This design was run with modified .lib files in place of the original ASAP7 PDK's. Gate delays, capacitances and power were changed (see the excerpt below), so these are not the results of the original ASAP7. The PDK's .lef, .gds and wire RC files are unchanged.

$ cat src/rtl/xadc_drp_reader_if.sv
// rtl/xadc_drp_reader_if.sv - XADC DRP read-port bundle (conversion strobe, request, response)
interface xadc_drp_reader_if;
    logic        eoc_in;
    logic        drdy_in;
    logic [15:0] do_in;
    logic        den_out;
    logic [6:0]  daddr_out;

    modport master (
        input  eoc_in,
        input  drdy_in,
        input  do_in,
        output den_out,
        output daddr_out
    );

    modport slave (
        output eoc_in,
        output drdy_in,
        output do_in,
        input  den_out,
        input  daddr_out
    );
endinterface

$ cat src/rtl/xadc_drp_reader.sv
// rtl/xadc_drp_reader.sv - debounced two-channel XADC DRP sample reader with timeout and drop counter
module xadc_drp_reader #(
    parameter int DEBOUNCE_CYCLES = 1000000,
    parameter int TIMEOUT_CYCLES  = 255
) (
    input  logic                sysclk,
    input  logic                rst_n,
    input  logic                btn0,
    xadc_drp_reader_if.master   drp,
    output logic [11:0]         sample,
    output logic                sample_valid,
    output logic                sample_chan,
    output logic                timeout_err,
    output logic [7:0]          drop_count
);
    localparam int DB_W = $clog2(DEBOUNCE_CYCLES + 1);
    localparam int TO_W = $clog2(TIMEOUT_CYCLES + 1);
    localparam logic [6:0] ADDR_VAUX4  = 7'h14;
    localparam logic [6:0] ADDR_VAUX12 = 7'h1C;

    typedef enum logic [1:0] {
        S_IDLE = 2'd0,
        S_REQ  = 2'd1,
        S_WAIT = 2'd2
    } state_t;

    state_t          r_state;
    logic            r_sync1;
    logic            r_sync2;
    logic            r_sel;
    logic [DB_W-1:0] r_db_cnt;
    logic [TO_W-1:0] r_to_cnt;
    logic            r_chan;
    logic            r_den;
    logic [6:0]      r_daddr;
    logic [11:0]     r_sample;
    logic            r_sample_valid;
    logic            r_sample_chan;
    logic            r_timeout_err;
    logic [7:0]      r_drop_count;
    logic            w_unused_lsb;

    assign w_unused_lsb  = ^drp.do_in[3:0];
    assign drp.den_out   = r_den;
    assign drp.daddr_out = r_daddr;
    assign sample        = r_sample;
    assign sample_valid  = r_sample_valid;
    assign sample_chan   = r_sample_chan;
    assign timeout_err   = r_timeout_err;
    assign drop_count    = r_drop_count;

    // Button: two-flop synchronizer, then a stability counter that restarts on any bounce.
    always_ff @(posedge sysclk or negedge rst_n) begin
        if (!rst_n) begin
            r_sync1  <= 1'b0;
            r_sync2  <= 1'b0;
            r_sel    <= 1'b0;
            r_db_cnt <= '0;
        end else begin
            r_sync1 <= btn0;
            r_sync2 <= r_sync1;
            if (r_sync2 != r_sel) begin
                if (r_db_cnt == DB_W'(DEBOUNCE_CYCLES - 1)) begin
                    r_sel    <= r_sync2;
                    r_db_cnt <= '0;
                end else begin
                    r_db_cnt <= r_db_cnt + 1'b1;
                end
            end else begin
                r_db_cnt <= '0;
            end
        end
    end

    always_ff @(posedge sysclk or negedge rst_n) begin
        if (!rst_n) begin
            r_drop_count <= 8'd0;
        end else if (drp.eoc_in && (r_state != S_IDLE) && (r_drop_count != 8'hFF)) begin
            r_drop_count <= r_drop_count + 8'd1;
        end
    end

    // WAIT lasts at most TIMEOUT_CYCLES cycles; drdy_in on the last one still wins.
    always_ff @(posedge sysclk or negedge rst_n) begin
        if (!rst_n) begin
            r_state        <= S_IDLE;
            r_to_cnt       <= '0;
            r_chan         <= 1'b0;
            r_den          <= 1'b0;
            r_daddr        <= ADDR_VAUX4;
            r_sample       <= 12'd0;
            r_sample_valid <= 1'b0;
            r_sample_chan  <= 1'b0;
            r_timeout_err  <= 1'b0;
        end else begin
            r_sample_valid <= 1'b0;
            r_timeout_err  <= 1'b0;
            case (r_state)
                S_IDLE: begin
                    if (drp.eoc_in) begin
                        r_chan  <= r_sel;
                        r_den   <= 1'b1;
                        r_daddr <= r_sel ? ADDR_VAUX12 : ADDR_VAUX4;
                        r_state <= S_REQ;
                    end
                end
                S_REQ: begin
                    r_den    <= 1'b0;
                    r_to_cnt <= '0;
                    r_state  <= S_WAIT;
                end
                S_WAIT: begin
                    if (drp.drdy_in) begin
                        r_sample       <= drp.do_in[15:4];
                        r_sample_chan  <= r_chan;
                        r_sample_valid <= 1'b1;
                        r_state        <= S_IDLE;
                    end else if (r_to_cnt == TO_W'(TIMEOUT_CYCLES - 1)) begin
                        r_timeout_err <= 1'b1;
                        r_state       <= S_IDLE;
                    end else begin
                        r_to_cnt <= r_to_cnt + 1'b1;
                    end
                end
                default: begin
                    r_den   <= 1'b0;
                    r_state <= S_IDLE;
                end
            endcase
        end
    end
endmodule

$ cat src/flat_wrapper.sv
// flat-port wrapper written by rule: the top's interface ports become plain ports
module xadc_drp_reader_flat 
#(
    parameter int DEBOUNCE_CYCLES = 1000000,
    parameter int TIMEOUT_CYCLES  = 255
)
  (sysclk, rst_n, btn0, sample, sample_valid, sample_chan, timeout_err, drop_count, drp_eoc_in, drp_drdy_in, drp_do_in, drp_den_out, drp_daddr_out);
  xadc_drp_reader_if drp_i ();
  input  logic sysclk;
  input  logic rst_n;
  input  logic btn0;
  output logic [11:0] sample;
  output logic sample_valid;
  output logic sample_chan;
  output logic timeout_err;
  output logic [7:0] drop_count;
  input wire logic [$bits(drp_i.eoc_in)-1:0] drp_eoc_in;
  input wire logic [$bits(drp_i.drdy_in)-1:0] drp_drdy_in;
  input wire logic [$bits(drp_i.do_in)-1:0] drp_do_in;
  output wire logic [$bits(drp_i.den_out)-1:0] drp_den_out;
  output wire logic [$bits(drp_i.daddr_out)-1:0] drp_daddr_out;
  assign drp_i.eoc_in = drp_eoc_in;
  assign drp_i.drdy_in = drp_drdy_in;
  assign drp_i.do_in = drp_do_in;
  assign drp_den_out = drp_i.den_out;
  assign drp_daddr_out = drp_i.daddr_out;
  xadc_drp_reader #(.DEBOUNCE_CYCLES(DEBOUNCE_CYCLES), .TIMEOUT_CYCLES(TIMEOUT_CYCLES)) u_core (.sysclk(sysclk), .rst_n(rst_n), .btn0(btn0), .drp(drp_i), .sample(sample), .sample_valid(sample_valid), .sample_chan(sample_chan), .timeout_err(timeout_err), .drop_count(drop_count));
endmodule
$ cat config.mk
export PLATFORM = asap7
export DESIGN_NAME = xadc_drp_reader_flat
export DESIGN_NICKNAME = d
export VERILOG_FILES = /design/src/rtl/xadc_drp_reader_if.sv /design/src/rtl/xadc_drp_reader.sv /design/src/flat_wrapper.sv
export SDC_FILE = /design/constraint.sdc
export NUM_CORES = 1
export LEC_CHECK = 0
export ABC_AREA = 1
export BC_NLDM_LIB_FILES = /design/modified/asap7sc7p5t_AO_RVT_FF_nldm_211120.lib /design/modified/asap7sc7p5t_INVBUF_RVT_FF_nldm_220122.lib /design/modified/asap7sc7p5t_OA_RVT_FF_nldm_211120.lib /design/modified/asap7sc7p5t_SIMPLE_RVT_FF_nldm_211120.lib /design/modified/asap7sc7p5t_SEQ_RVT_FF_nldm_220123.lib
export BUFFER_PORTS_ARGS = -buffer_cell BUFx2_ASAP7_75t_R
export CAP_MARGIN = 25
export CORE_AREA = 1 1 13.2 8.6
export CORNER = BC
export CTS_BUF_LIST = BUFx16f_ASAP7_75t_R
export DETAILED_ROUTE_END_ITERATION = 7
export DIE_AREA = 0 0 14.2 9.6
export PLACE_DENSITY = 0.77
export SYNTH_ARGS = -nofsm -noshare
export SYNTH_HDL_FRONTEND = slang
export SYNTH_SLANG_ARGS = --single-unit
$ cat constraint.sdc
# times in ps, capacitances in fF
create_clock -name sysclk -period 155 [get_ports sysclk]
set_input_delay 31 -clock sysclk [delete_from_list [all_inputs] [get_ports sysclk]]
set_output_delay 31 -clock sysclk [all_outputs]
set_load 2 [all_outputs]
$ cat asap7_excerpts/config.mk
# Excerpt of asap7/config.mk
# The design's config.mk overrides what is set with ?=.
export DONT_USE_CELLS          = *x1p*_ASAP7* *xp*_ASAP7*
export DONT_USE_CELLS          += SDF* ICG*
export PLACE_DENSITY ?= 0.60
export MIN_ROUTING_LAYER       ?= M2
export MIN_CLK_ROUTING_LAYER   ?= M4
export MAX_ROUTING_LAYER       ?= M7
$ cat asap7_excerpts/tech.lef
# Excerpt of asap7/lef/asap7_tech_1x_201209.lef
LAYER M1
  TYPE ROUTING ;
  DIRECTION VERTICAL ;
  PITCH 0.036 ;
  WIDTH 0.018 ;
END M1
LAYER M2
  TYPE ROUTING ;
  DIRECTION HORIZONTAL ;
  WIDTH 0.018 ;
  PITCH 0.045 0.036 ;
END M2
LAYER M3
  TYPE ROUTING ;
  DIRECTION VERTICAL ;
  PITCH 0.036 ;
  WIDTH 0.018 ;
END M3
LAYER M4
  TYPE ROUTING ;
  DIRECTION HORIZONTAL ;
  PITCH 0.048 ;
  WIDTH 0.024 ;
END M4
LAYER M5
  TYPE ROUTING ;
  DIRECTION VERTICAL ;
  PITCH 0.048 ;
  WIDTH 0.024 ;
END M5
LAYER M6
  TYPE ROUTING ;
  DIRECTION HORIZONTAL ;
  PITCH 0.064 ;
  WIDTH 0.032 ;
END M6
LAYER M7
  TYPE ROUTING ;
  DIRECTION VERTICAL ;
  PITCH 0.064 ;
  WIDTH 0.032 ;
  TYPE ROUTING ;
  DIRECTION VERTICAL ;
END M7
# Excerpt of asap7/lef/asap7sc7p5t_28_R_1x_220121a.lef
SITE asap7sc7p5t
  CLASS CORE ;
  SIZE 0.054 BY 0.270 ;
END asap7sc7p5t
$ cat asap7_excerpts/setRC.tcl
# Excerpt of asap7/setRC.tcl
# kohm/um and fF/um, for estimates until the routed wires are extracted.
set_layer_rc -layer M2 -resistance 4.62311E-02 -capacitance 1.84542E-01
set_layer_rc -layer M3 -resistance 3.63251E-02 -capacitance 1.53955E-01
set_layer_rc -layer M4 -resistance 2.03083E-02 -capacitance 1.89434E-01
set_layer_rc -layer M5 -resistance 1.93005E-02 -capacitance 1.71593E-01
set_layer_rc -layer M6 -resistance 1.18619E-02 -capacitance 1.76146E-01
set_layer_rc -layer M7 -resistance 1.25311E-02 -capacitance 1.47030E-01
set_wire_rc -signal -resistance 3.23151E-02 -capacitance 1.73323E-01
set_wire_rc -clock -resistance 5.13971E-02 -capacitance 1.44549E-01
$ cat asap7_excerpts/modified/cells.lib
/* Modified .lib (not the original ASAP7 values) */
/* An excerpt, not the whole library; the values are the modified ones that the flow read. Cells:
   for some kinds of gate, the type with the most total area after synthesis of the first run. It
   also covers part of the worst setup path after layout of the first run. Delay tables are given
   for some arcs of that path, cut to the rows and columns near its slews and loads. Where several
   tables fit an arc's edges, the slowest sets its delay; tables that set no delay on this path are
   left out. The other tables are samples, cut to their first index points. Units and nominal
   conditions, the same in each file, are given once. Everything else is left out. */
/* /design/modified/asap7sc7p5t_AO_RVT_FF_nldm_211120.lib (modified) */
library (asap7sc7p5t_AO_RVT_FF_nldm_211120) {
  delay_model : table_lookup;
  capacitive_load_unit (1,ff);
  leakage_power_unit : "1pW";
  time_unit : "1ps";
  voltage_unit : "1V";
  nom_voltage : 0.77;
  lu_table_template (delay_template_7x7_x1) {
    variable_1 : input_net_transition;
    variable_2 : total_output_net_capacitance;
  }
  cell (AO21x1_ASAP7_75t_R) {
    area : 0.08748;
    leakage_power () {
      value : 198.477;
    }
    pin (Y) {
      direction : output;
      function : "(A1 * A2) + (B)";
    }
    pin (A1) {
      direction : input;
      capacitance : 0.651008;
    }
    pin (A2) {
      direction : input;
      capacitance : 0.665882;
    }
    pin (B) {
      direction : input;
      capacitance : 0.666186;
    }
  }
  cell (AO21x2_ASAP7_75t_R) {
    area : 0.10206;
    pin (Y) {
      direction : output;
      function : "(A1 * A2) + (B)";
      timing () {
        related_pin : "B";
        timing_sense : positive_unate;
        timing_type : combinational;
        when : "(!A1 * A2)";
        cell_rise (delay_template_7x7_x1) {
          index_1 ("5, 10, 20, 40");
          index_2 ("1.44, 2.88");
          values ( \
            "8.74865, 10.4233", \
            "9.91311, 11.5865", \
            "11.8225, 13.5163", \
            "14.4265, 16.1552" \
          );
        }
      }
    }
    pin (A1) {
      direction : input;
      capacitance : 0.650617;
    }
    pin (A2) {
      direction : input;
      capacitance : 0.667336;
    }
    pin (B) {
      direction : input;
      capacitance : 0.667602;
    }
  }
}
/* /design/modified/asap7sc7p5t_INVBUF_RVT_FF_nldm_220122.lib (modified) */
library (asap7sc7p5t_INVBUF_RVT_FF_nldm_211120) {
  lu_table_template (delay_template_7x7_x1) {
    variable_1 : input_net_transition;
    variable_2 : total_output_net_capacitance;
  }
  cell (BUFx2_ASAP7_75t_R) {
    area : 0.0729;
    leakage_power () {
      value : 128.728;
    }
    pin (Y) {
      direction : output;
      function : "A";
    }
    pin (A) {
      direction : input;
      capacitance : 0.652057;
    }
  }
  cell (BUFx3_ASAP7_75t_R) {
    area : 0.08748;
    pin (Y) {
      direction : output;
      function : "A";
      timing () {
        related_pin : "A";
        timing_sense : positive_unate;
        timing_type : combinational;
        cell_fall (delay_template_7x7_x1) {
          index_1 ("10, 20");
          index_2 ("11.52, 23.04, 46.08");
          values ( \
            "26.3465, 36.7999, 57.3905", \
            "29.9097, 40.3546, 60.9235" \
          );
        }
      }
    }
    pin (A) {
      direction : input;
      capacitance : 0.78367;
    }
  }
  cell (INVx1_ASAP7_75t_R) {
    area : 0.04374;
    leakage_power () {
      value : 47.9458;
    }
    pin (Y) {
      direction : output;
      function : "!A";
    }
    pin (A) {
      direction : input;
      capacitance : 0.635856;
    }
  }
  cell (INVx4_ASAP7_75t_R) {
    area : 0.08748;
    pin (Y) {
      direction : output;
      function : "!A";
      timing () {
        related_pin : "A";
        timing_sense : negative_unate;
        timing_type : combinational;
        cell_rise (delay_template_7x7_x1) {
          index_1 ("20, 40, 80");
          index_2 ("2.88, 5.76");
          values ( \
            "9.70589, 13.1767", \
            "12.8623, 17.4476", \
            "17.2395, 23.5016" \
          );
        }
      }
    }
    pin (A) {
      direction : input;
      capacitance : 2.41177;
    }
  }
}
/* /design/modified/asap7sc7p5t_OA_RVT_FF_nldm_211120.lib (modified) */
library (asap7sc7p5t_OA_RVT_FF_nldm_211120) {
  lu_table_template (delay_template_7x7_x1) {
    variable_1 : input_net_transition;
    variable_2 : total_output_net_capacitance;
  }
  cell (OAI21x1_ASAP7_75t_R) {
    area : 0.11664;
    leakage_power () {
      value : 142.856;
    }
    pin (Y) {
      direction : output;
      function : "(!A1 * !A2) + (!B)";
      timing () {
        related_pin : "A1";
        timing_sense : negative_unate;
        timing_type : combinational;
        cell_rise (delay_template_7x7_x1) {
          index_1 ("5, 10, 20");
          index_2 ("0.72, 1.44, 2.88");
          values ( \
            "5.48935, 6.86883, 9.53784", \
            "6.57325, 7.93109, 10.6083", \
            "8.38217, 10.0616, 12.9294" \
          );
        }
      }
    }
    pin (A1) {
      direction : input;
      capacitance : 1.01615;
    }
    pin (A2) {
      direction : input;
      capacitance : 0.884714;
    }
    pin (B) {
      direction : input;
      capacitance : 1.13069;
    }
  }
}
/* /design/modified/asap7sc7p5t_SIMPLE_RVT_FF_nldm_211120.lib (modified) */
library (asap7sc7p5t_SIMPLE_RVT_FF_nldm_250407) {
  lu_table_template (delay_template_7x7) {
    variable_1 : input_net_transition;
    variable_2 : total_output_net_capacitance;
  }
  power_lut_template (power_template_7x7) {
    variable_1 : input_transition_time;
    variable_2 : total_output_net_capacitance;
  }
  cell (AND2x2_ASAP7_75t_R) {
    area : 0.08748;
    cell_leakage_power : 134.343;
    leakage_power () {
      value : 134.343;
    }
    pin (Y) {
      direction : output;
      function : "(A * B)";
      timing () {
        related_pin : "A";
        timing_sense : positive_unate;
        timing_type : combinational;
        cell_fall (delay_template_7x7) {
          index_1 ("20, 40");
          index_2 ("1.44, 2.88");
          values ( \
            "23.977, 26.7085", \
            "30.3487, 33.2007" \
          );
        }
      }
    }
    pin (A) {
      direction : input;
      capacitance : 0.520285;
    }
    pin (B) {
      direction : input;
      capacitance : 0.53085;
    }
  }
  cell (NAND2x1_ASAP7_75t_R) {
    area : 0.08748;
    cell_leakage_power : 189.859;
    leakage_power () {
      value : 189.859;
    }
    pin (Y) {
      direction : output;
      function : "(!A) + (!B)";
      timing () {
        related_pin : "A";
        timing_sense : negative_unate;
        timing_type : combinational;
        cell_rise (delay_template_7x7) {
          index_1 ("5, 10");
          index_2 ("0.72, 1.44");
          values ( \
            "7.28964, 9.17177", \
            "8.83034, 10.7237" \
          );
        }
      }
      internal_power () {
        related_pin : "B";
        rise_power (power_template_7x7) {
          index_1 ("5, 10, 20");
          index_2 ("0.72, 1.44, 2.88");
          values ( \
            "0.189064, 0.206708, 0.222852", \
            "0.172438, 0.187746, 0.205551", \
            "0.16656, 0.175718, 0.188003" \
          );
        }
      }
    }
    pin (A) {
      direction : input;
      capacitance : 1.03582;
    }
    pin (B) {
      direction : input;
      capacitance : 1.03733;
    }
  }
  cell (NOR2x1_ASAP7_75t_R) {
    area : 0.08748;
    cell_leakage_power : 118.811;
    leakage_power () {
      value : 118.811;
    }
    pin (Y) {
      direction : output;
      function : "(!A * !B)";
      timing () {
        related_pin : "B";
        timing_sense : negative_unate;
        timing_type : combinational;
        cell_rise (delay_template_7x7) {
          index_1 ("20, 40");
          index_2 ("0.72, 1.44, 2.88");
          values ( \
            "7.38619, 9.64103, 13.2584", \
            "9.30479, 12.2357, 16.9591" \
          );
        }
      }
      internal_power () {
        related_pin : "B";
        rise_power (power_template_7x7) {
          index_1 ("5, 10, 20");
          index_2 ("0.72, 1.44");
          values ( \
            "0.390461, 0.399484", \
            "0.380428, 0.387911", \
            "0.378655, 0.382452" \
          );
        }
      }
    }
    pin (A) {
      direction : input;
      capacitance : 1.13302;
    }
    pin (B) {
      direction : input;
      capacitance : 1.14836;
    }
  }
  cell (TIEHIx1_ASAP7_75t_R) {
    area : 0.04374;
    cell_leakage_power : 1.79023;
    leakage_power () {
      value : 1.79023;
    }
    pin (H) {
      direction : output;
      function : "1";
    }
  }
  cell (XOR2x2_ASAP7_75t_R) {
    area : 0.16038;
    cell_leakage_power : 209.768;
    leakage_power () {
      value : 209.768;
    }
    pin (Y) {
      direction : output;
      function : "(A * !B) + (!A * B)";
      timing () {
        related_pin : "A";
        timing_sense : non_unate;
        timing_type : combinational;
        cell_rise (delay_template_7x7) {
          index_1 ("5, 10");
          index_2 ("1.44, 2.88, 5.76");
          values ( \
            "27.461, 30.5343, 35.7661", \
            "29.2053, 32.2836, 37.5143" \
          );
        }
      }
    }
    pin (A) {
      direction : input;
      capacitance : 0.965951;
    }
    pin (B) {
      direction : input;
      capacitance : 1.04929;
    }
  }
}
/* /design/modified/asap7sc7p5t_SEQ_RVT_FF_nldm_220123.lib (modified) */
library (asap7sc7p5t_SEQ_RVT_FF_nldm_220123) {
  lu_table_template (delay_template_7x7) {
    variable_1 : input_net_transition;
    variable_2 : total_output_net_capacitance;
  }
  power_lut_template (passive_power_template_7x1) {
    variable_1 : input_transition_time;
  }
  cell (DFFASRHQNx1_ASAP7_75t_R) {
    area : 0.37908;
    leakage_power () {
      value : 480.491;
    }
    pin (QN) {
      direction : output;
      function : "IQN";
      timing () {
        related_pin : "CLK";
        timing_sense : non_unate;
        timing_type : rising_edge;
        cell_fall (delay_template_7x7) {
          index_1 ("5, 10");
          index_2 ("2.88, 5.76");
          values ( \
            "32.2621, 38.909", \
            "33.3232, 39.9682" \
          );
        }
      }
    }
    pin (CLK) {
      direction : input;
      capacitance : 0.437742;
      internal_power () {
        when : "(!D * !RESETN * !SETN * !QN)";
        rise_power (passive_power_template_7x1) {
          index_1 ("5, 10");
          values ( \
            "0.264255, 0.260431" \
          );
        }
      }
    }
    pin (D) {
      direction : input;
      capacitance : 0.542383;
    }
    pin (RESETN) {
      direction : input;
      capacitance : 0.698531;
    }
    pin (SETN) {
      direction : input;
      capacitance : 1.01308;
    }
    ff (IQN,IQNN) {
      clear : "!SETN";
      clocked_on : "CLK";
      next_state : "!D";
      preset : "!RESETN";
    }
  }
}
Results with the modified .lib:
# [After elaboration in Yosys (flattened, before gate mapping)]
# Index checks and enable logic that the tools add are counted.
# W data, S select, Z words.
[totals] ff_bits=65 input_bits=21 output_inout_bits=31
[classes] add_sub_neg=3 eq_ne=10 muxes=17 bitwise_logic=1 n_reduce_logical=11
[op_table] operator="$mux W20" count=2
[op_table] operator="$add A20 B1 Y20 const B" count=1
[op_table] operator="$eq A20 B20 Y1 const B" count=1
[op_table] operator="$add A8 B1 Y8 const B" count=2
[op_table] operator="$mux W8" count=2
[op_table] operator="$pmux W8 S2" count=1
[op_table] operator="$reduce_and A2 Y1" count=5
[op_table] operator="$eq A8 B8 Y1 const B" count=1
[op_table] operator="$ne A8 B8 Y1 const B" count=1
[op_table] operator="$mux W1" count=6
[op_table] operator="$mux W2" count=3
[op_table] operator="$ne A2 B2 Y1 const B" count=3
[op_table] operator="$pmux W2 S3" count=1
[op_table] operator="$mux W4" count=1
[op_table] operator="$reduce_bool A2 Y1" count=2
[op_table] operator="$ne A3 B2 Y1 const B" count=1
[op_table] operator="$reduce_and A3 Y1" count=1
[op_table] operator="$eq A2 B1 Y1 const B" count=1
[op_table] operator="$eq A2 B2 Y1 const B" count=1
[op_table] operator="$logic_and A1 B1 Y1" count=2
[op_table] operator="$logic_not A2 Y1" count=1
[op_table] operator="$pmux W1 S2" count=1
[op_table] operator="$ne A1 B1 Y1" count=1
[op_table] operator="$not A1 Y1" count=1

# [Longest topological paths before layout]
# Gate-level depths: netlist of the first run.
[depth] word_depth=4 ltp_mapped=9 depth_no_buf=8

# [Worst setup path after synthesis of the first run]
# Ideal clock, no wire load.
[synth_path] path_type="flip-flop to flip-flop" from="register u_core.r_state[0]" to="register u_core.r_sample[9] (netlist: u_core.sample[9])" t_arrival_ps=138.4 required_time_ps=145.0 path_slack_ps=6.6 path_stages_with_launch=8 synth_period_minus_slack_ps=148.4 cell_sequence="DFFASRHQNx1 INVx4 NOR2x2 AND2x2 BUFx6f BUFx6f NOR2x1 AO21x2"
[synth_between] elab_chain_len=2
[synth_rtl] element="start, declared" line_no="xadc_drp_reader.sv:27" source="state_t r_state;"
[synth_rtl] element="start signal, assigned" line_no="xadc_drp_reader.sv:86" source="r_state <= S_IDLE;"
[synth_rtl] element="start signal, assigned" line_no="xadc_drp_reader.sv:104" source="r_state <= S_REQ;"
[synth_rtl] element="start signal, assigned" line_no="xadc_drp_reader.sv:110" source="r_state <= S_WAIT;"
[synth_rtl] element="$eq A2 B2 Y1" line_no="xadc_drp_reader.sv:98" source="case (r_state)"
[synth_rtl] element="$reduce_and A2 Y1 (no source line)"
[synth_rtl] element="end signal, assigned" line_no="xadc_drp_reader.sv:114" source="r_sample <= drp.do_in[15:4];"
[synth_rtl] element="end, declared" line_no="xadc_drp_reader.sv:36" source="logic [11:0] r_sample;"
# Every way passes these cells.
# A chain may end at the register's enable or synchronous reset.

# [Final worst setup path of the first run]
# Ends and elaborated chain as after synthesis.

# [The excerpt's cells in the synthesized netlist of the first run]
[synth_cell_usage] cell="DFFASRHQNx1" count=58 area_um2=21.987
[synth_cell_usage] cell="NOR2x1" count=61 area_um2=5.336
[synth_cell_usage] cell="NAND2x1" count=34 area_um2=2.974
[synth_cell_usage] cell="AO21x1" count=32 area_um2=2.799
[synth_cell_usage] cell="INVx1" count=62 area_um2=2.712
[synth_cell_usage] cell="OAI21x1" count=21 area_um2=2.449
[synth_cell_usage] cell="BUFx2" count=9 area_um2=0.656
[synth_cell_usage] cell="XOR2x2" count=4 area_um2=0.642
[synth_cell_usage] cell="AND2x2" count=5 area_um2=0.437
[synth_cell_usage] cell="AO21x2" count=1 area_um2=0.102
[synth_cell_usage] cell="BUFx3" count=1 area_um2=0.087
[synth_cell_usage] cell="INVx4" count=1 area_um2=0.087
[synth_cell_usage] cell="TIEHIx1" count=1 area_um2=0.044
[synth_cell_usage] cell="other types (14)" count=75 area_um2=10.119
[synth_cell_usage] cell="all cells" count=365 area_um2=50.432

# [Worst setup path after layout of the first run, arc by arc]
# Loads are pin plus wire capacitance. Wire resistance can move a delay away from a plain table lookup.
[layout_path_start] path_type="flip-flop to flip-flop" launch_clk_at_ps=42.9
[layout_arcs] cell="DFFASRHQNx1" arc="CLK to QN" edges="rise to fall" wire_delay_in_ps=0.0 in_slew_ps=8.3 fanout=4 load_fF=5.18 cell_delay_ps=38.0
[layout_arcs] cell="INVx4" arc="A to Y" edges="fall to rise" wire_delay_in_ps=0.6 in_slew_ps=27.6 fanout=2 load_fF=2.93 cell_delay_ps=10.9
[layout_arcs] cell="NOR2x2" arc="B to Y" edges="rise to fall" wire_delay_in_ps=0.2 in_slew_ps=12.9 fanout=6 load_fF=9.13 cell_delay_ps=13.2
[layout_arcs] cell="AND2x2" arc="A to Y" edges="fall to fall" wire_delay_in_ps=2.2 in_slew_ps=26.2 fanout=3 load_fF=2.75 cell_delay_ps=28.4
[layout_arcs] cell="BUFx3" arc="A to Y" edges="fall to fall" wire_delay_in_ps=0.3 in_slew_ps=13.2 fanout=12 load_fF=12.14 cell_delay_ps=26.6
[layout_arcs] cell="NOR2x1" arc="B to Y" edges="fall to rise" wire_delay_in_ps=2.9 in_slew_ps=30.2 fanout=1 load_fF=0.80 cell_delay_ps=8.6
[layout_arcs] cell="AO21x2" arc="B to Y" edges="rise to rise" wire_delay_in_ps=0.1 in_slew_ps=11.0 fanout=1 load_fF=0.59 cell_delay_ps=9.1
[layout_path_end] t_arrival_ps=184.1 required_time_ps=187.6 path_slack_ps=3.5

Results with the modified .lib:
==> results of run 1 <==
[sequential cells by signal (all words and copies together), names as in the netlist, 2 cells and up]
register           flops
u_core.r_state         2
u_core.drop_count      8
u_core.r_to_cnt        8
u_core.r_db_cnt       20
u_core.sample         12
[repair_timing]
action / 4_1_cts / 5_1_grt
endpoints found under the hold margin: 1 / 4
endpoints found under the setup margin: 1 / 1
gates resized for setup: 1 / 1
hold buffers: 1 / 4
[through the flow]
| stage | cells | cell area (um^2) |
|---|---|---|
| 3_5_place_dp | 524 | 57.8 |
| 4_1_cts | 540 | 61.1 |
| 2_1_floorplan | 427 | 53.1 |
| 6_report | 544 | 61.4 |
| 5_1_grt | 544 | 61.4 |
| 3_3_place_gp | 524 | 57.8 |
[critical path, cell delays in order (launching register included)]
cell         delay (ps)
DFFASRHQNx1          38
INVx4                11
NOR2x2               13
AND2x2               28
BUFx3                27
NOR2x1                9
AO21x2                9
[routing by layer]
layer	vias up	routed length (um)	GRT usage, %	part of all wire (%)
M7	-	0	0	0
M6	0	0	0	0
M5	0	23	2.27	2.6
M4	26	118	4.75	14
M3	224	376	14.8	43
M2	1854	350	20.1	40
M1	1308	-	-	-
[cells in the final DEF (no fill, tap or decap), types with 2 or more instances in the layout]
cell type / count
INVx1: 64
TIELOx1: 4
XOR2x2: 4
NOR2x1: 61
BUFx16f: 9
AND3x1: 5
NOR3x1: 16
DFFASRHQNx1: 58
NOR2x2: 2
INVx5: 2
NAND2x1: 34
BUFx2: 46
BUFx3: 14
AND2x2: 5
OAI21x1: 21
AOI21x1: 16
OA21x2: 8
TIEHIx1: 60
NAND3x1: 16
INVx2: 4
NAND2x2: 3
AO21x1: 32
BUFx6f: 2
[area by class of cell]
cell class / count / area [um^2] / area share [%]
inverter: 66 / 3.09 / 5.03
clock inverter: 6 / 0.306 / 0.499
clock buffer: 9 / 2.89 / 4.70
timing repair buffer: 62 / 4.87 / 7.93
tie: 64 / 2.80 / 4.56
tap: 54 / 1.57 / 2.56
multi-input combinational: 225 / 23.9 / 38.9
sequential: 58 / 22.0 / 35.8
[power by group]
group,internal [uW],total [uW],switching (uW)
clock network,392,649,257
logic,234,664,430
registers,465,575,110
total,1090,1890,797
[kinds of logic (layout without fill, tap and decap cells)]
group / after synthesis / in the layout
buffers and inverters: 80 / 143
and+or+nand+nor: 142 / 142
AOI/OAI and AO/OA: 78 / 78
DFF: 58 / 58
other: 2 / 64
xor gates and xnor gates: 5 / 5
[path summary, 6_finish.rpt]
check | from | endpoint
worst max register to register | u_core.r_state[0] | u_core.sample[9]
worst min register to register | u_core.r_sync1 | u_core.r_sync2
min in group asynchronous | rst_n | u_core.r_to_cnt[1]
max in group asynchronous | rst_n | u_core.r_db_cnt[11]
worst max-delay path | u_core.r_state[0] | u_core.sample[9]
worst min-delay path | drp_do_in[5] | u_core.sample[1]
==> metrics.cfg, run 1 <==
[setup_path]
cp_max_fo = 12
cp_data_required_time_ps = 188
worstPathArrival_ps = 184
crit_path_end_kind = flip-flop
reg2regPathDepth = 6
critical_path_class = reg2reg
cp-start-kind = flip-flop
rrSetupSlack_ps = 4

[logic_synthesis]
synthMostInstantiatedCell = INVx1
synth_common_cells = 62 x INVx1, 61 x NOR2x1, 58 x DFFASRHQNx1
ys.flop_type = DFFASRHQNx1
yosys.area.top_type = DFFASRHQNx1
avgSynthCellArea_um2 = 0.138
synth_compound_area_share_pct = 15.9
synth-simple-area-share_pct = 29.8
yosysWarningCount = 1
syn_inst = 365
async_flop_share_pct = 100
syn_area_um2 = 50.4
synth_comb_area_leader = simple AND/OR/NAND/NOR gates
ys_types = 27
synth_fa_ha_area_share_pct = 0
ys_top_cells_by_area = DFFASRHQNx1 44%, NOR2x1 11%, NAND2x1 5.9%, AO21x1 5.6%, INVx1 5.4%
synth_top_area_share_pct = 43.6
ys_seq_elements = 58
ys_seq_area_share_pct = 43.6
synthXorXnorAreaFrac_pct = 1.59

[placement]
port_buffers = 41
pre_cts_slack_ps = 7.67
place.gp.congestion = 0.591
dp_hpwl_um = 675

[die]
die_h_um = 9.60
die_w_um = 14.2
start_util_pct = 56.9
io-pin-count = 52
coreArea_um2 = 88.6
fp.dieArea_um2 = 136
rows = 27

[layout]
diodes = 0
fin_nets = 507
post_route_cells_drive_above_1_share_pct = 21.0
final_core_util_pct = 69.3
areaGrowthSynthToFinish_pct = 21.7
nFillCells = 459

[timing]
setup-tns-final_ps = 0
hold_viol = 0
fmax_mhz = 6600
slew_headroom_pct = 80.1
maxSlewViolCount = 0
rsz0062_at_grt = false
hold_ws_ps = 2.00
fin_ws_ps = 3.52
clock_skew_ps = 3.05
setup_viol = 0
worstMarginPinSlew_ps = 63.6
period_minus_slack_ps = 151
period_share_pct = 97.7

[clock_network]
root_buffer = BUFx16f
cts_setup_buffers = 0
cts_made_buffers = 9
clk_pin_slew_ps = 8
cts_tree = done
clock_path_buffers = 2
clock_latency_ps = 43
clock_sinks = 58
htreeDepth = 3

[run]
drv_cap = 0

[drt]
vias = 3412
drt-pass1-iter-count = 3
drt-wirelength-per-cell_um = 1.60
drt_iter0_drc = 55
routed_wl_um = 869
ant_nets = 0
route.detailed.drc = 0
routed_via_density = 6.27

[power_and_ir_drop]
cellPowerDensity_nw_per_um2 = 30800
leakagePower_uw = 0.0603
finalPower_uw = 1890
vdd_drop_max_v = 0.00926

[grt]
grt_overflow_total = 0
grt_pass1_wl_mm = 1.45
grt_max_degree = 33
grtUsageTotal_pct = 8.48
grt_pass1_vias = 3203

[status]
status = finished clean

[min_path]
hold_path_class = in2reg
hold_depth = 2

Power figures use the tool's default switching activity.
==> run 2: changes to the inputs <==
--- a/config.mk
+++ b/config.mk
@@ -14,7 +14,7 @@
 export CTS_BUF_LIST = BUFx16f_ASAP7_75t_R
 export DETAILED_ROUTE_END_ITERATION = 7
 export DIE_AREA = 0 0 14.2 9.6
-export PLACE_DENSITY = 0.77
+export PLACE_DENSITY = 0.81
 export SYNTH_ARGS = -nofsm -noshare
 export SYNTH_HDL_FRONTEND = slang
 export SYNTH_SLANG_ARGS = --single-unit
Results with the modified .lib:
==> run 2 against run 1 <==
Combinational power fell by 0.9%. First-iteration DRC count rose by 18%. Sequential share of layout area rose by 0.19 points. Sequential power barely moved. Fmax rose by 1.0%. Sequential cell count did not move. Utilization fell by 0.36 points. Count of clock-buffer cells in the layout did not move. Power rose by 0.33%. Critical path depth fell by 4. Design area fell by 0.52%. Non-clock buffer count fell by 5. Critical path type is now reg2out. Largest cell class unchanged.
==> metrics.cfg, run 2 (same netlist as run 1, synthesis figures left out) <==
[status]
status = finished clean

[timing]
setup-tns-final_ps = 0  ; unchanged
clock_skew_ps = 2.63  ; -0.413 ps
worstMarginPinSlew_ps = 87.6  ; +23.9 ps
rsz0062_at_grt = false
period_minus_slack_ps = 150  ; -1.52 ps
fmax_mhz = 6670  ; +1.0%
period_share_pct = 96.8  ; -0.98 points
hold_viol = 0  ; unchanged
slew_headroom_pct = 72.6  ; -7.5 points
setup_viol = 0  ; unchanged
maxSlewViolCount = 0  ; unchanged

[run]
drv_cap = 0  ; unchanged

[layout]
largest_reg_flops = 20  ; unchanged
fin_nets = 502  ; -0.99%
nFillCells = 418  ; -8.9%
diodes = 0  ; unchanged
final_cell_mix = 62 x INVx1, 61 x NOR2x1, 60 x TIEHIx1, 58 x DFFASRHQNx1, 42 x BUFx2
design_area_um2 = 61.1  ; -0.52%
areaGrowthSynthToFinish_pct = 21.1
regArea_um2 = 22.0  ; unchanged
final_common_cell = INVx1
post_route_cells_drive_above_1_share_pct = 20.8  ; -0.24 points
multi_input_area_um2 = 23.9  ; unchanged
max_flop_register = u_core.r_db_cnt

[grt]
grt_pass1_wl_mm = 1.39  ; -4.2%
grt_pass1_vias = 3016  ; -5.8%
grt_max_degree = 36  ; +9.1%
grtUsageTotal_pct = 8.06  ; -0.42 points
grt_overflow_total = 0  ; unchanged

[setup_path]
cp_max_fo = 3  ; -9
reg2reg_to = u_core.r_db_cnt[16]
rr_startpoint = u_core.r_db_cnt[0]
rrSetupSlack_ps = 6  ; +3 ps
crit_path_end_kind = output port
cp_data_required_time_ps = 124  ; -64 ps
reg2regPathDepth = 6  ; unchanged
crit_start = u_core.drop_count[3]
crit_end = drop_count[3]
worstPathArrival_ps = 119  ; -65 ps
critical_path_class = reg2out
cp-start-kind = flip-flop

[clock_network]
clock_sinks = 58  ; unchanged
clk_pin_slew_ps = 9  ; about the same
clock_latency_ps = 43  ; about the same
root_buffer = BUFx16f
htreeDepth = 3  ; unchanged
cts_setup_buffers = 0  ; unchanged
clock_path_buffers = 2  ; unchanged
cts_made_buffers = 9  ; unchanged
cts_tree = done

[die]
die_w_um = 14.2  ; unchanged
start_util_pct = 56.9  ; unchanged
io-pin-count = 52  ; unchanged
coreArea_um2 = 88.6  ; unchanged
fp.dieArea_um2 = 136  ; unchanged
die_h_um = 9.60  ; unchanged
rows = 27  ; unchanged

[drt]
drt-wirelength-per-cell_um = 1.56  ; -2.4%
routed_wl_um = 842  ; -3.1%
drt_iter0_drc = 65  ; +18%
route.detailed.drc = 0  ; unchanged
ant_nets = 0  ; unchanged
drt-pass1-iter-count = 4  ; +1
vias = 3311  ; -3.0%
routed_via_density = 6.13  ; -2.2%

[power_and_ir_drop]
vdd_drop_max_v = 0.00895  ; -3.4%
cellPowerDensity_nw_per_um2 = 31000  ; +0.86%
leakagePower_uw = 0.0599  ; -0.51%

[placement]
dp_hpwl_um = 660  ; -2.2%
port_buffers = 41  ; unchanged
place.gp.congestion = 0.595  ; +0.68%
dpl-instance-area_um2 = 57.7  ; -0.25%

[min_path]
hold_path_class = in2reg

-- run 2: cell count changes in the layout (fill, tap and decap cells not counted) --
cell / delta
BUFx2: -4
INVx1: -2
INVx2: +2
BUFx6f: -1
INVx4: +1
-- run 2: critical path, cell delays in order (launching register included) --
cell and delay (ps):
DFFASRHQNx1 34, INVx1 19, BUFx2 22
-- run 2: where the power goes --
part           internal (uW)  switching [uW]
clock network            397             268
registers                465             107
logic                    232             426
total                   1090             801
-- run 2: area by class of cell --
class                   instances  share of cell area (%)
multi-input cells             225                    39.1
flip-flops and latches         58                    36.0
repair buffers                 57                    7.26
inverters                      66                    5.06
clock buffers                   9                    4.73
tie cells                      64                    4.58
well taps                      54                    2.58
clock inverters                 7                   0.692
-- run 2: how the worst min path moves through the flow --
| stage | slack (ps) | cells after the start | end | start |
|---|---|---|---|---|
| after global placement | 25 | 1 | u_core.r_sync2 | u_core.r_sync1 |
| final | 2 | 2 | u_core.sample[0] | drp_do_in[4] |
| after global routing | 2 | 2 | u_core.sample[2] | drp_do_in[6] |
| after detailed placement | 25 | 1 | u_core.r_sync2 | u_core.r_sync1 |
| after CTS | 0.5 | 2 | u_core.sample[0] | drp_do_in[4] |
| after floorplan | 19 | 0 | u_core.drop_count[0] | rst_n |
-- run 2: what timing repair did --
item / 4_1_cts / 5_1_grt
setup endpoints to repair: 1 / 1
endpoints found under the hold margin: 1 / 0
resized for setup: 1 / 1
hold buffers: 1 / 0
-- run 2: layer usage --
layer  GRT usage (%)  vias to the layer above  routed length (um)
M5              1.76                        0                  18
M2              19.7                     1769                 336
M3              14.2                      215                 374
M1                 -                     1299                   -
M7                 0                        -                   0
M4              4.13                       28                 112
M6                 0                        0                   0
-- run 2: metrics by stage --
stage                     util, %  total power [uW]  instances  hold slack (ps)  worst slack (ps)
after floorplan                 -              1090        427             19.3              6.58
after global routing         69.0              1960        540             1.54            0.0934
after CTS                    68.9              1900        540            0.488              3.36
after detailed placement     65.1              1230        523             25.3              9.28
after global placement       65.1              1220        523             25.5              11.3
final                        69.0              1890        540             2.15              5.03
==> run 3: changes to the inputs <==
--- a/config.mk
+++ b/config.mk
@@ -9,12 +9,15 @@
 export BC_NLDM_LIB_FILES = /design/modified/asap7sc7p5t_AO_RVT_FF_nldm_211120.lib /design/modified/asap7sc7p5t_INVBUF_RVT_FF_nldm_220122.lib /design/modified/asap7sc7p5t_OA_RVT_FF_nldm_211120.lib /design/modified/asap7sc7p5t_SIMPLE_RVT_FF_nldm_211120.lib /design/modified/asap7sc7p5t_SEQ_RVT_FF_nldm_220123.lib
 export BUFFER_PORTS_ARGS = -buffer_cell BUFx2_ASAP7_75t_R
 export CAP_MARGIN = 25
-export CORE_AREA = 1 1 13.2 8.6
+export CELL_PAD_IN_SITES_DETAIL_PLACEMENT = 2
+export CELL_PAD_IN_SITES_GLOBAL_PLACEMENT = 2
+export CORE_AREA = 1 1 15.8 10.2
 export CORNER = BC
 export CTS_BUF_LIST = BUFx16f_ASAP7_75t_R
 export DETAILED_ROUTE_END_ITERATION = 7
-export DIE_AREA = 0 0 14.2 9.6
-export PLACE_DENSITY = 0.81
+export DIE_AREA = 0 0 16.8 11.2
+export PLACE_DENSITY = 0.78
+export SLEW_MARGIN = 40
 export SYNTH_ARGS = -nofsm -noshare
 export SYNTH_HDL_FRONTEND = slang
 export SYNTH_SLANG_ARGS = --single-unit
Results with the modified .lib:
==> run 3 against run 2 <==
Power is 3.2% higher. Non-clock buffer count is 12 higher. Die area up 38%. Sequential power grew 2%. Worst setup slack better by 1.3 ps. Utilization down 21 points. Via count up 3.0%. Highest routed layer unchanged. Count of clock-buffer cells in the layout unchanged. Clock power increased by 3.8%.
==> metrics.cfg, run 3 (same netlist as run 1, synthesis figures left out) <==
[status]
status = finished clean

[timing]
clock_skew_ps = 4.68  ; +2.04 ps
hold_viol = 0  ; unchanged
rsz0062_at_grt = false
maxSlewViolCount = 0  ; unchanged
fmax_mhz = 6730  ; +0.86%
slew_headroom_pct = 68.9  ; -3.7 points
setup-tns-final_ps = 0  ; unchanged
worstMarginPinSlew_ps = 99.5  ; +11.9 ps
period_minus_slack_ps = 149  ; -1.28 ps
fin_ws_ps = 6.32  ; +1.28 ps
period_share_pct = 95.9  ; -0.83 points
setup_viol = 0  ; unchanged

[power_and_ir_drop]
p_seq_share_pct = 29.8  ; -0.4 points
sw_frac_of_total_pct = 43.0  ; +0.76 points
clkPwrFrac_pct = 35.3  ; +0.2 points
p_switching_uw = 841  ; +5.1%
vdd_drop_max_v = 0.00985  ; +10%
intPower_uw = 1110  ; +1.8%
cellPowerDensity_nw_per_um2 = 31200  ; +0.71%
share_comb_of_total_power_pct = 34.9  ; +0.2 points
leakagePower_uw = 0.0614  ; +2.4%

[layout]
fin_nets = 514  ; +2.4%
multi_input_area_um2 = 23.9  ; unchanged
regArea_um2 = 22.0  ; unchanged
areaGrowthSynthToFinish_pct = 24.1
final_cell_mix = 61 x NOR2x1, 60 x TIEHIx1, 58 x DFFASRHQNx1, 57 x INVx1, 52 x BUFx2
largest_reg_flops = 20  ; unchanged
max_flop_register = u_core.r_db_cnt
diodes = 0  ; unchanged
final_common_cell = NOR2x1
nFillCells = 843  ; +100%
post_route_cells_drive_above_1_share_pct = 23.7  ; +2.9 points

[setup_path]
critical_path_class = reg2out
reg2regPathDepth = 6  ; unchanged
worstPathArrival_ps = 118  ; about the same
cp_cell_sequence = INVx2, BUFx2
critPathSlowestCell = DFFASRHQNx1
cp_data_required_time_ps = 124  ; about the same
cp_max_fo = 4  ; +1
cp-start-kind = flip-flop
rrSetupSlack_ps = 6  ; about the same
crit_path_end_kind = output port
critPathMaxStageDelay_ps = 38  ; +4 ps

[placement]
port_buffers = 41  ; unchanged
pre_cts_slack_ps = 8.14  ; -1.14 ps
place.gp.congestion = 0.555  ; -6.6%
dp_hpwl_um = 778  ; +18%

[grt]
grt_overflow_total = 0  ; unchanged
busiest_layer = M2
grtUsageTotal_pct = 7.28  ; -0.78 points
grt_pass1_vias = 3493  ; +16%
grt_pass1_wl_mm = 1.72  ; +24%
use_m2_pct = 16.6  ; -3.1 points
grtUsagem4_pct = 2.27  ; -1.9 points
grt_use_m3_pct = 14.4  ; +0.19 points
grt_max_degree = 59  ; +64%

[die]
die_w_um = 16.8  ; +18%
fp.dieArea_um2 = 188  ; +38%
start_util_pct = 38.4  ; -19 points
rows = 33  ; +22%
io-pin-count = 52  ; unchanged
die_h_um = 11.2  ; +17%
coreArea_um2 = 131  ; +48%

[drt]
drt_iter0_drc = 39  ; -40%
vias = 3410  ; +3.0%
routed_wl_mm = 1.06  ; +25%
routed_via_density = 6.05  ; -1.4%
route.detailed.drc = 0  ; unchanged
drt-pass1-iter-count = 4  ; unchanged
drt-wirelength-per-cell_um = 1.87  ; +20%
ant_nets = 0  ; unchanged

[clock_network]
clk_pin_slew_ps = 10  ; about the same
htreeDepth = 3  ; unchanged
cts_tree = done
clock_path_buffers = 2  ; unchanged
cts_made_buffers = 9  ; unchanged
clock_latency_ps = 45  ; +2 ps
clock_sinks = 58  ; unchanged
root_buffer = BUFx16f

[min_path]
hold_path_class = in2reg
hold_depth = 2  ; unchanged

[run]
drv_cap = 0  ; unchanged

## run 3: layout make-up
class	instances	area share, %
inverters	66	5.01
tie cells	64	4.47
multi-input cells	225	38.2
well taps	66	3.08
flip-flops and latches	58	35.1
clock inverters	7	0.815
repair buffers	69	8.71
clock buffers	9	4.61
## run 3: worst paths after layout
path	startpoint	end
min in group asynchronous	rst_n	u_core.timeout_err
min	drp_do_in[15]	u_core.sample[11]
max	u_core.drop_count[2]	drop_count[2]
max in group asynchronous	rst_n	u_core.r_db_cnt[8]
min reg2reg	u_core.r_sync1	u_core.r_sync2
max reg2reg	u_core.r_state[0]	u_core.sample[7]
## run 3: repair_timing
item	4_1_cts	5_1_grt
setup buffers	0	3
endpoints found under the hold margin	10	1
setup endpoints to repair	1	10
pin swaps	0	1
hold buffers	10	1
gates resized for setup	1	4
## run 3: per-layer routing
metal,up-vias,wire length [um]
M4,41,60
M7,-,0
M2,1926,445
M3,120,512
M6,0,0
M5,0,36
M1,1323,-
## run 3: metrics by stage
stage          hold slack (ps)  instances  util (%)  area [um^2]  power, uW
2_1_floorplan             19.3        427         -         53.1       1090
3_5_place_dp              23.3        534      44.2         58.0       1250
6_report                  1.44        564      47.6         62.6       1950
3_3_place_gp              23.0        534      44.2         58.0       1230
5_1_grt                 0.0765        564      47.6         62.6       2030
4_1_cts                  0.124        560      47.3         62.2       1950
## run 3: worst max-delay path: cells and delay by family, from the launching register on
kind / cells / cell delay, ps
buffers and inverters: 2 / 36
DFF: 1 / 38
## run 3: power groups by stage
stage | clock, uW | combinational (uW) | sequential (uW)
floorplan | 0 | 523 | 566
global placement | 0 | 648 | 581
detailed placement | 0 | 661 | 585
CTS | 701 | 669 | 581
global route | 719 | 723 | 592
finish | 690 | 681 | 583
